<file path="src/rtl/stream_upsize_fifo.sv">
// Narrow-to-wide stream packer with a first-word-fall-through output buffer; optional idle flush under STREAM_UPSIZE_TIMEOUT_EN.
// Latency: a word-completing beat is visible on m_valid_o one cycle after it is accepted.
// Backpressure: s_ready_o follows FIFO occupancy only; a full buffer stalls every input beat.
module stream_upsize_fifo #(
    parameter int T_DATA_WIDTH   = 8,
    parameter int T_DATA_RATIO   = 4,
    parameter int FIFO_DEPTH     = 4,
    parameter int TIMEOUT_CYCLES = 16
) (
    input  logic                                 clk,
    input  logic                                 rst,
    input  logic [T_DATA_WIDTH-1:0]              s_data_i,
    input  logic                                 s_last_i,
    input  logic                                 s_valid_i,
    output logic                                 s_ready_o,
    output logic [T_DATA_RATIO*T_DATA_WIDTH-1:0] m_data_o,
    output logic [T_DATA_RATIO-1:0]              m_keep_o,
    output logic                                 m_last_o,
    output logic                                 m_valid_o,
    input  logic                                 m_ready_i,
    output logic [$clog2(FIFO_DEPTH):0]          fifo_level_o
);
    localparam int OW = T_DATA_RATIO * T_DATA_WIDTH;
    localparam int CW = $clog2(T_DATA_RATIO);
    localparam int LW = $clog2(FIFO_DEPTH) + 1;
    localparam int EW = OW + T_DATA_RATIO + 1;

    if (T_DATA_RATIO < 2 || FIFO_DEPTH < 2 || (FIFO_DEPTH & (FIFO_DEPTH - 1)) != 0
        || TIMEOUT_CYCLES < 1) begin : g_bad_param
        $error("stream_upsize_fifo: illegal parameter set");
    end

    logic [CW-1:0]           cnt;
    logic [OW-1:0]           acc;
    logic [T_DATA_RATIO-1:0] kacc;
    logic [LW-1:0]           level;
    logic                    beat_acc;
    logic                    beat_done;
    logic                    flush;
    logic                    push_vld;
    logic [OW-1:0]           word_dat;
    logic [T_DATA_RATIO-1:0] word_keep;
    logic [EW-1:0]           push_dat;
    logic [EW-1:0]           pop_dat;

    assign s_ready_o = !rst && (level < LW'(FIFO_DEPTH));
    assign beat_acc  = s_valid_i && s_ready_o;
    assign beat_done = beat_acc && (s_last_i || cnt == CW'(T_DATA_RATIO - 1));

    // Current beat merged into the accumulator; unused slots stay zero because acc clears per word.
    always_comb begin
        word_dat  = acc;
        word_keep = kacc;
        word_dat[cnt*T_DATA_WIDTH +: T_DATA_WIDTH] = s_data_i;
        word_keep[cnt] = 1'b1;
    end

`ifdef STREAM_UPSIZE_TIMEOUT_EN
    localparam int TW = $clog2(TIMEOUT_CYCLES + 1);
    logic [TW-1:0] idle_cnt;
    logic          idle;

    // The flush fires on the edge that would take the counter to the threshold; it saturates while the FIFO is full.
    assign idle  = (cnt != '0) && !beat_acc;
    assign flush = idle && (idle_cnt >= TW'(TIMEOUT_CYCLES - 1)) && (level < LW'(FIFO_DEPTH));

    always_ff @(posedge clk) begin
        if (rst || beat_acc || flush) begin
            idle_cnt <= '0;
        end else if (idle && idle_cnt < TW'(TIMEOUT_CYCLES - 1)) begin
            idle_cnt <= idle_cnt + TW'(1);
        end
    end
`else
    assign flush = 1'b0;
`endif

    assign push_vld = beat_done || flush;
    assign push_dat = flush ? {1'b0, kacc, acc} : {s_last_i, word_keep, word_dat};

    always_ff @(posedge clk) begin
        if (rst || beat_done || flush) begin
            cnt  <= '0;
            acc  <= '0;
            kacc <= '0;
        end else if (beat_acc) begin
            cnt  <= cnt + CW'(1);
            acc  <= word_dat;
            kacc <= word_keep;
        end
    end

    stream_upsize_fifo_buf #(
        .W     (EW),
        .DEPTH (FIFO_DEPTH)
    ) u_buf (
        .clk      (clk),
        .rst      (rst),
        .push_vld (push_vld),
        .push_dat (push_dat),
        .pop_vld  (m_valid_o),
        .pop_rdy  (m_ready_i),
        .pop_dat  (pop_dat),
        .level    (level)
    );

    assign {m_last_o, m_keep_o, m_data_o} = pop_dat;
    assign fifo_level_o = level;
endmodule

// Generic first-word-fall-through FIFO; head data reads as zero while empty.
// Latency: a pushed entry is visible at the head the cycle after the push edge.
// Backpressure: pushes while full are dropped, so the writer must gate on level.
module stream_upsize_fifo_buf #(
    parameter int W     = 8,
    parameter int DEPTH = 4
) (
    input  logic                   clk,
    input  logic                   rst,
    input  logic                   push_vld,
    input  logic [W-1:0]           push_dat,
    output logic                   pop_vld,
    input  logic                   pop_rdy,
    output logic [W-1:0]           pop_dat,
    output logic [$clog2(DEPTH):0] level
);
    localparam int AW = $clog2(DEPTH);
    localparam int LW = AW + 1;

    logic [W-1:0]  mem [DEPTH];
    logic [AW-1:0] wr_ptr;
    logic [AW-1:0] rd_ptr;
    logic          push;
    logic          pop;

    assign pop_vld = (level != '0);
    assign pop_dat = pop_vld ? mem[rd_ptr] : '0;
    assign push    = push_vld && (level < LW'(DEPTH));
    assign pop     = pop_vld && pop_rdy;

    always_ff @(posedge clk) begin
        if (push) begin
            mem[wr_ptr] <= push_dat;
        end
    end

    always_ff @(posedge clk) begin
        if (rst) begin
            wr_ptr <= '0;
            rd_ptr <= '0;
            level  <= '0;
        end else begin
            if (push) wr_ptr <= wr_ptr + AW'(1);
            if (pop)  rd_ptr <= rd_ptr + AW'(1);
            if (push && !pop)      level <= level + LW'(1);
            else if (pop && !push) level <= level - LW'(1);
        end
    end
endmodule
</file>
<file path="config.mk">
export PLATFORM = ihp-sg13g2
export DESIGN_NAME = stream_upsize_fifo
export DESIGN_NICKNAME = d
export VERILOG_FILES = /design/src/rtl/stream_upsize_fifo.sv
export SDC_FILE = /design/constraint.sdc
export NUM_CORES = 1
export LEC_CHECK = 0
export ABC_AREA = 1
export BUFFER_PORTS_ARGS = -buffer_cell sg13g2_buf_2
export CAP_MARGIN = 0
export CORE_MARGIN = 20
export CORE_UTILIZATION = 50
export CTS_BUF_LIST = sg13g2_buf_4
export DETAILED_ROUTE_END_ITERATION = 16
export GPL_TIMING_DRIVEN = 0
export PLACE_DENSITY = 0.67
export SLEW_MARGIN = 40
export SYNTH_ARGS = -nofsm -noshare
export SYNTH_HDL_FRONTEND = slang
export SYNTH_SLANG_ARGS = --single-unit
</file>
<file path="constraint.sdc">
create_clock -name clk -period 1.52 [get_ports clk]
set_input_delay 0.304 -clock clk [delete_from_list [all_inputs] [get_ports clk]]
set_output_delay 0.304 -clock clk [all_outputs]
set_load 0.05 [all_outputs]
</file>
=== After elaboration in Yosys (flattened, before gate mapping) ===
Memories as Yosys holds them, arrays and structs flattened. A register that Yosys moved wholly into a read port is not among the register bits.
Index checks and enable logic that the tools add are counted.

* Memories kept: 1
* Bits of input ports: 13
* Output and inout port bits: 42
* Memory bits (writable): 148
* Word-level logic and storage cells: 45
* Bits in registers: 45

* Reduce and logical (&&, ||, !) cells: 15
* Shift operators: 2
* Magnitude comparators: 3
* $add $sub $neg: 6
* Multiplexer cells: 10
* Eq/ne operators: 1
* Bitwise gates (word level): 1

{| class="wikitable"
|+ Memories
! memory !! words !! width !! rd ports !! clocked after memory_dff !! write ports !! line !! RTL
|-
| u_buf.mem || 4 || 37 || 1 || 1 || 1 || 130 || <nowiki>logic [W-1:0] mem [DEPTH];</nowiki>
|}

{| class="wikitable"
|+ Operator list
! cell !! number
|-
| $mux 37 || 1
|-
| $neg 5->34 || 1
|-
| $shift 8x34->32 const A || 1
|-
| $shiftx 8x34->32 || 1
|-
| $bwmux 32 || 1
|-
| $logic_and 1x1->1 || 8
|-
| $add 2x1->2 const B || 3
|-
| $mux 3 || 2
|-
| $mux 2 || 2
|-
| $or 4x4->4 || 1
|-
| $add 3x1->3 const B || 1
|-
| $logic_not 1->1 || 3
|-
| $lt 2x3->1 const B || 1
|-
| $lt 3x3->1 const B || 1
|-
| $mux 1 || 3
|-
| $reduce_bool 3->1 || 1
|-
| $sub 3x1->3 const B || 1
|-
| $demux 1 s2 || 1
|-
| $eq 2x2->1 const B || 1
|-
| $ge 2x1->1 const B || 1
|-
| $logic_or 1x1->1 || 2
|-
| $reduce_bool 2->1 || 1
|}

=== Logic depth before layout (Yosys ltp) ===
Gate-level depths: netlist of run 1.

* Word-level depth: 9
* Gate-level depth with buffers: 12
* Mapped depth without buffers: 9

=== Cells and area by module ===
Synthesis of run 1 repeated with hierarchy kept, for this count alone.

* Cells, all modules: 1164
* Area total of the unflattened synthesis: 17810.2 µm²

{| class="wikitable"
|+ Modules (own cells, without submodules)
! module !! cells each !! instances !! area an instance (µm²) !! sequential area each (µm²)
|-
| stream_upsize_fifo_buf || 862 || 1 || 13805.8 || 7691.2
|-
| stream_upsize_fifo || 302 || 1 || 4004.4 || 1861.6
|}

=== Worst setup path before layout of run 1 ===
No wires, ideal clock.

* Kind: reg-to-output
* From: reg u_buf.level[0]
* To: out m_data_o[10]
* Path slack: -0.115 ns
* Stages on the path, launching flop included: 6
* Buffers on the path: 1
* Required time: 1.216 ns
* Data arrival time: 1.331 ns
* Cells stage by stage: dfrbpq_1 nor2_1 nand2_1 inv_1 buf_1 a21oi_1

* Longest elaborated chain between the ends: 2

{| class="wikitable"
|+ Ends and longest elaborated chain
! item !! line !! RTL
|-
| start, declared || 125 || <nowiki>output logic [$clog2(DEPTH):0] level</nowiki>
|-
| start signal, assigned || 155 || <nowiki>if (push && !pop) level <= level + LW'(1);</nowiki>
|-
| start signal, assigned || 156 || <nowiki>else if (pop && !push) level <= level - LW'(1);</nowiki>
|-
| $reduce_bool 3->1 || 136 || <nowiki>assign pop_vld = (level != '0);</nowiki>
|-
| via m_valid_o || 19 || <nowiki>output logic m_valid_o,</nowiki>
|-
| $mux 37 || 137 || <nowiki>assign pop_dat = pop_vld ? mem[rd_ptr] : '0;</nowiki>
|-
| end, declared || 16 || <nowiki>output logic [T_DATA_RATIO*T_DATA_WIDTH-1:0] m_data_o,</nowiki>
|}

The timed path passes the listed nets, and every way through them passes these cells.

==> impl_metrics.json, run 1 <==
{
  "status": "finished with violations",
  "violations": "max-fanout violations, negative setup slack",
  "critPathArrivalTime_ns": 1.39,
  "post_drt_wl_per_cell_um": 26.87,
  "syn_avg_cell_area_sq_um": 15.41,
  "syn_to_final_growth_pct": 32.81,
  "final_nets": 1519,
  "rows": 48,
  "worst_pin_slew_ns": 0.2804,
  "dpl-instance-area_sq_mm": 0.01958,
  "path_class": "register to output pin",
  "p_leak_nw": 839.8,
  "min_period_ns": 1.692,
  "finalHoldViolCount": 0,
  "yosys_warnings": 1,
  "ir_worst_vdd_uv": 7515,
  "core_sq_mm": 0.03344,
  "clk_pin_slew_ns": 0.04,
  "antenna_cells": 0,
  "maxSlewHeadroom_pct": 88.82,
  "fin_crit_sh_pct": 111.3,
  "r2r_end": "u_buf.mem[2][14]",
  "syn_area_sq_mm": 0.01708,
  "io_buffers": 53,
  "cts_root_buf": "buf_4",
  "setup_viol": 37,
  "crit_required_ns": 1.22,
  "grt_pass1_vias": 8744,
  "die-area_sq_mm": 0.05054,
  "drt_iter0_drc": 477,
  "rsz0062_at_grt": "yes",
  "cts_sinks": 195,
  "grt.overflow.total": 0,
  "cap_violations": 0,
  "ys_top_cells_by_area": "dfrbpq_1 (56%), o21ai_1 (9.8%), a21oi_1 (9.6%)",
  "grt_pass1_wl_um": 61110,
  "io_pins": 55,
  "slew_violations": 0,
  "synth_cell_types": 23,
  "hp-class": "input port to register",
  "nWellTaps": 0,
  "vias": 8654,
  "gp_congestion": 0.4841,
  "clk_path_buf_depth": 3,
  "r2r_start": "u_buf.level[2]",
  "cts_max_level": 5,
  "synth_top_cell_area_share_pct": 55.94,
  "cp_max_fo": 8,
  "drtPass1Iterations": 4,
  "utilization_pct": 67.82,
  "antenna_found_initial": 0,
  "drv_fanout": 1,
  "die_h_um": 224.8,
  "cts_tree": "done",
  "startpoint_type": "register",
  "critPathMaxStageDelay_ns": 0.20,
  "route.detailed.drc": 0,
  "track_usage_pct": 10.48,
  "ant_nets": 0,
  "clock.fmax_mhz": 591.1,
  "synth.largest_area_cell": "dfrbpq_1",
  "endpoint": "m_data_o[14]",
  "setup_ws_ns": -0.1718,
  "final_common_cell": "tiehi",
  "vias_per_cell": 5.743,
  "cp_common_cell": "buf_16",
  "dpl.hpwl_um": 29920,
  "design_area_sq_mm": 0.02268,
  "powerDensity_mw_per_mm2": 584.0,
  "final_cell_mix": "tiehi (195), dfrbpq_1 (191), o21ai_1 (185), inv_1 (140), nand2_1 (138)",
  "die_w_um": 224.8,
  "layout-drive-gt1-share_pct": 21.30,
  "grt_max_degree": 17,
  "endpoint_kind": "output pin",
  "synth-seq-area-share_pct": 55.94,
  "reg2reg_depth": 10,
  "yosys_register_bits": 195,
  "fillers": 1605,
  "finClkSkew_ns": 0.009705,
  "cp_cell_sequence": "buf_8 -> inv_8 -> buf_16 -> buf_16 -> buf_16 -> buf_16 -> a21oi_2 -> o21ai_1 -> a21oi_2 -> buf_8",
  "numCtsBuffers": 49,
  "cp_slowest_cell": "dfrbpq_2",
  "wirelength_um": 40500,
  "insertion_delay_ns": 0.40,
  "synthesis.instances": 1108,
  "start_util_pct": 51.06,
  "ff2ff_setup_slack_ns": 0.13
}
cells in the mapped netlist, drive strengths merged:
| cell | instances |
|---|---|
| and2 | 1 |
| nor3 | 23 |
| inv | 144 |
| a21o | 16 |
| nand2 | 140 |
| dfrbpq | 195 |
| xnor2 | 1 |
| a22oi | 8 |
| o21ai | 185 |
| a21oi | 180 |
| tiehi | 1 |
| nand2b | 3 |
| nand3 | 6 |
| nor2b | 1 |
| nor2 | 128 |
| buf | 76 |
metal layers:
layer   global-route usage (%)  routed length (um)  share of wire, %  up-vias
Metal5                       0                  14             0.035        -
Metal4                  0.1812                1685               4.2        4
Metal3                   17.26               18390                45      251
Metal2                   25.36               20410                50     4029
Metal1                       -                   -                 -     4370
through the flow:
| stage | worst slack, ns | std cells | setup TNS, ns | total power (W) | hold WS (ns) |
|---|---|---|---|---|---|
| after CTS | -0.1665 | 1499 | -4.844 | 0.01312 | 0.002309 |
| after detailed placement | -0.7337 | 1432 | -89.58 | 0.009840 | 0.2824 |
| after global placement | -0.2694 | 1355 | -4.500 | 0.009702 | 0.2765 |
| after global routing | -0.2727 | 1507 | -8.170 | 0.01369 | 0.06812 |
| after floorplan | -0.005927 | 1302 | -0.1185 | 0.009137 | 0.2657 |
| final | -0.1718 | 1507 | -4.169 | 0.01324 | 0.1028 |
worst max-delay path: cells and delay by family, from the launching register on:
family,cells,cell delay [ns]
flops,1,0.20
compound gates,3,0.26
buf+inv,7,0.52
worst min-delay path by stage:
stage / from / slack (ns) / cells past startpoint / to
2_1_floorplan: u_buf.mem[0][36] / 0.27 / 2 / u_buf.mem[0][36]
3_3_place_gp: u_buf.mem[0][36] / 0.28 / 2 / u_buf.mem[0][36]
3_5_place_dp: kacc[0] / 0.28 / 2 / kacc[0]
4_1_cts: rst / 0.002 / 2 / register
5_1_grt: s_data_i[7] / 0.07 / 3 / acc[7]
6_report: s_last_i / 0.10 / 3 / u_buf.mem[2][36]
power breakdown:
part	switching, W	total, W	internal [W]
registers	0.000143	0.00774	0.00760
logic	0.00171	0.00308	0.00138
clock network	0.00123	0.00242	0.00119
total	0.00308	0.0132	0.0102
sequential cells by signal, summed over array words and instances (netlist names), named ones only:
| register | flops |
|---|---|
| cnt | 2 |
| u_buf.mem | 148 |
| kacc | 4 |
| acc | 32 |
| u_buf.rd_ptr | 2 |
| u_buf.wr_ptr | 2 |
| u_buf.level | 3 |
cell families (layout without fill, tap and decap cells):
family | after synthesis | in the layout | synth area share (%)
and+or+nand+nor | 302 | 302 | 13.37
other | 1 | 195 | 0.04250
buffers and inverters | 220 | 425 | 9.477
xor gates and xnor gates | 1 | 1 | 0.08500
AOI/OAI and AO/OA | 389 | 389 | 21.09
DFF | 195 | 195 | 55.94
repair_timing:
| action | 4_1_cts | 5_1_grt |
|---|---|---|
| setup buffers | 16 | 9 |
| resized for setup | 291 | 53 |
| hold buffers | 0 | 1 |
| setup endpoints to repair | 159 | 169 |
| hold endpoints to repair | 0 | 1 |
| pin swaps | 27 | 26 |
layout make-up:
| cell class | count | area [sq um] | area share [%] |
|---|---|---|---|
| buffer | 74 | 1198 | 5.280 |
| clock buffer | 49 | 711.2 | 3.136 |
| clock inverter | 3 | 16.33 | 0.07200 |
| inverter | 144 | 814.7 | 3.592 |
| multi-input combinational | 692 | 6321 | 27.87 |
| sequential | 195 | 9560 | 42.15 |
| tie | 195 | 1415 | 6.240 |
| timing repair buffer | 155 | 2644 | 11.66 |
Power figures use the tool's default switching activity.
==> inputs of run 2 (changes only) <==
--- a/config.mk
+++ b/config.mk
@@ -6,7 +6,7 @@
 export NUM_CORES = 1
 export LEC_CHECK = 0
 export ABC_AREA = 1
-export BUFFER_PORTS_ARGS = -buffer_cell sg13g2_buf_2
+export BUFFER_PORTS_ARGS = -buffer_cell sg13g2_buf_1
 export CAP_MARGIN = 0
 export CORE_MARGIN = 20
 export CORE_UTILIZATION = 50
==> constraint.sdc (replaced) <==
create_clock -name clk -period 1.52 [get_ports clk]
set_input_delay 0.304 -clock clk [delete_from_list [all_inputs] [get_ports clk]]
set_output_delay 0.304 -clock clk [all_outputs]
set_load 0.02 [all_outputs]
==> run 2 against run 1 <==
Effect of this change: the flow still finishes with violations (max-fanout violations, negative setup slack); worst setup slack gained 0.031 ns; clock skew is essentially flat; highest routed layer unchanged; critical path type unchanged; cell area shrank 1.7%; flip-flop and latch count is the same; hold slack gained 0.016 ns; cell count grew 0.33%; critical path depth is the same; maximum frequency grew 1.9%; die area is the same; routed wire length shrank 1.4%; largest power group unchanged; combinational power shrank 14%; sequential share of layout area grew 0.73 points.
==> impl_metrics.json, run 2 (synthesis gave the netlist of run 1 again) <==
{
  "status": "finished with violations",
  "violations": "max-fanout violations, negative setup slack",
  "finalHoldViolCount": 0,
  "syn_to_final_growth_pct": 30.54,
  "finClkSkew_ns": 0.01001,
  "io_pins": 55,
  "vias_per_cell": 5.707,
  "final_common_cell": "tiehi",
  "layout-drive-gt1-share_pct": 19.64,
  "dpl-instance-area_sq_mm": 0.01943,
  "start_util_pct": 51.06,
  "core_sq_mm": 0.03344,
  "final_cell_mix": "tiehi (195), dfrbpq_1 (191), o21ai_1 (185), inv_1 (140), nand2_1 (136)",
  "fin_setup_tns_ns": -3.650,
  "cts_root_buf": "buf_4",
  "insertion_delay_ns": 0.40,
  "design_area_sq_mm": 0.02229,
  "slew_violations": 0,
  "wirelength_um": 39940,
  "maxSlewHeadroom_pct": 89.38,
  "grt_pass1_vias": 8699,
  "endpoint_kind": "output pin",
  "dp.cells": 1432,
  "fin_crit_sh_pct": 109.3,
  "startpoint_type": "register",
  "clk_pin_slew_ns": 0.05,
  "worst_pin_slew_ns": 0.2662,
  "route.detailed.drc": 0,
  "powerDensity_mw_per_mm2": 574.5,
  "min_period_ns": 1.661,
  "cp_cell_sequence": "buf_8 -> inv_4 -> buf_8 -> buf_16 -> buf_16 -> buf_16 -> a21oi_2 -> o21ai_1 -> a21oi_2 -> buf_8",
  "ir_worst_vdd_uv": 10600,
  "largest_reg_flops": 148,
  "dpl.hpwl_um": 29390,
  "utilization_pct": 66.66,
  "clk_path_buf_depth": 3,
  "antenna_cells": 0,
  "cp_top_family": "buffers and inverters",
  "drtPass1Iterations": 4,
  "drv_fanout": 1,
  "setup_viol": 38,
  "cts_tree": "done",
  "path_class": "register to output pin",
  "p_leak_nw": 844.4,
  "antenna_found_initial": 0,
  "cts_max_level": 5,
  "ant_nets": 0,
  "path_buf_inv": 7,
  "gp_congestion": 0.4877,
  "die_w_um": 224.8,
  "die_h_um": 224.8,
  "clock.fmax_mhz": 602.1,
  "final_cells": 1512,
  "grt_max_degree": 17,
  "critPathMaxStageDelay_ns": 0.21,
  "rows": 48,
  "multi_input_area_sq_mm": 0.006274,
  "cp_max_fo": 8,
  "rsz0062_at_grt": "yes",
  "setup_ws_ns": -0.1409,
  "vias": 8629,
  "post_drt_wl_per_cell_um": 26.42,
  "io_buffers": 53,
  "track_usage_pct": 10.42,
  "cts_sinks": 195,
  "cap_violations": 0,
  "regArea_sq_mm": 0.009560,
  "power_w": 0.01281,
  "final_nets": 1524,
  "grt_pass1_wl_um": 60620,
  "grt.overflow.total": 0,
  "die-area_sq_mm": 0.05054,
  "cp_slowest_cell": "dfrbpq_2",
  "critPathArrivalTime_ns": 1.36,
  "top_register": "u_buf.mem",
  "nWellTaps": 0,
  "drt_iter0_drc": 495,
  "hp-class": "input port to register",
  "numCtsBuffers": 49,
  "top_regs": "u_buf.mem: 148 flops, acc: 32 flops, kacc: 4 flops",
  "crit_required_ns": 1.22,
  "fillers": 1656
}
run 2: changes by cell type in the layout (fill, tap and decap cells not counted), sizes merged:
cell  change
buf       +5
run 2: repair_timing:
action,CTS,global route
setup endpoints to repair,141,171
pin swaps,28,17
setup buffers,21,7
cloned,0,0
hold buffers,1,0
endpoints found under the hold margin,1,0
resized for setup,258,60
run 2: routing by layer:
metal	GRT usage, %	wire, um	vias up
Metal3	17.11	18190	287
Metal1	-	-	4365
Metal2	25.22	19800	3969
Metal5	0	98	-
Metal4	0.2416	1851	8
run 2: report_power, final:
part,switching [W],internal [W]
combinational,0.00142,0.00122
sequential,0.000146,0.00760
clock,0.00123,0.00119
run 2: cell type report:
type	instances	share of cell area, %
Sequential cell	195	42.89
Multi-Input combinational cell	692	28.15
Timing Repair Buffer	159	10.47
Tie cell	195	6.349
Buffer	75	5.266
Inverter	144	3.622
Clock buffer	49	3.191
Clock inverter	3	0.07325
run 2: stage by stage:
stage	hold WS [ns]	setup slack [ns]
finish	0.1188	-0.1409
global placement	0.2782	-0.2144
CTS	0.09764	-0.1819
global route	0.08349	-0.2682
floorplan	0.2657	0.1989
detailed placement	0.2822	-0.6709
run 2: path summary, 6_finish.rpt:
path | slack [ns] | cells past startpoint | startpoint | to
worst max-delay path | -0.14 | 10 | register | m_data_o[24]
worst min-delay path | 0.12 | 3 | s_data_i[7] | acc[7]
worst max register to register | 0.13 | 15 | u_buf.level[2] | u_buf.level[2]
worst min register to register | 0.29 | 2 | kacc[0] | kacc[0]
run 2: tightest hold or removal path, stage by stage:
cell	delay (ns)
buf_1	0.08
nor2_1	0.07
nor3_1	0.04
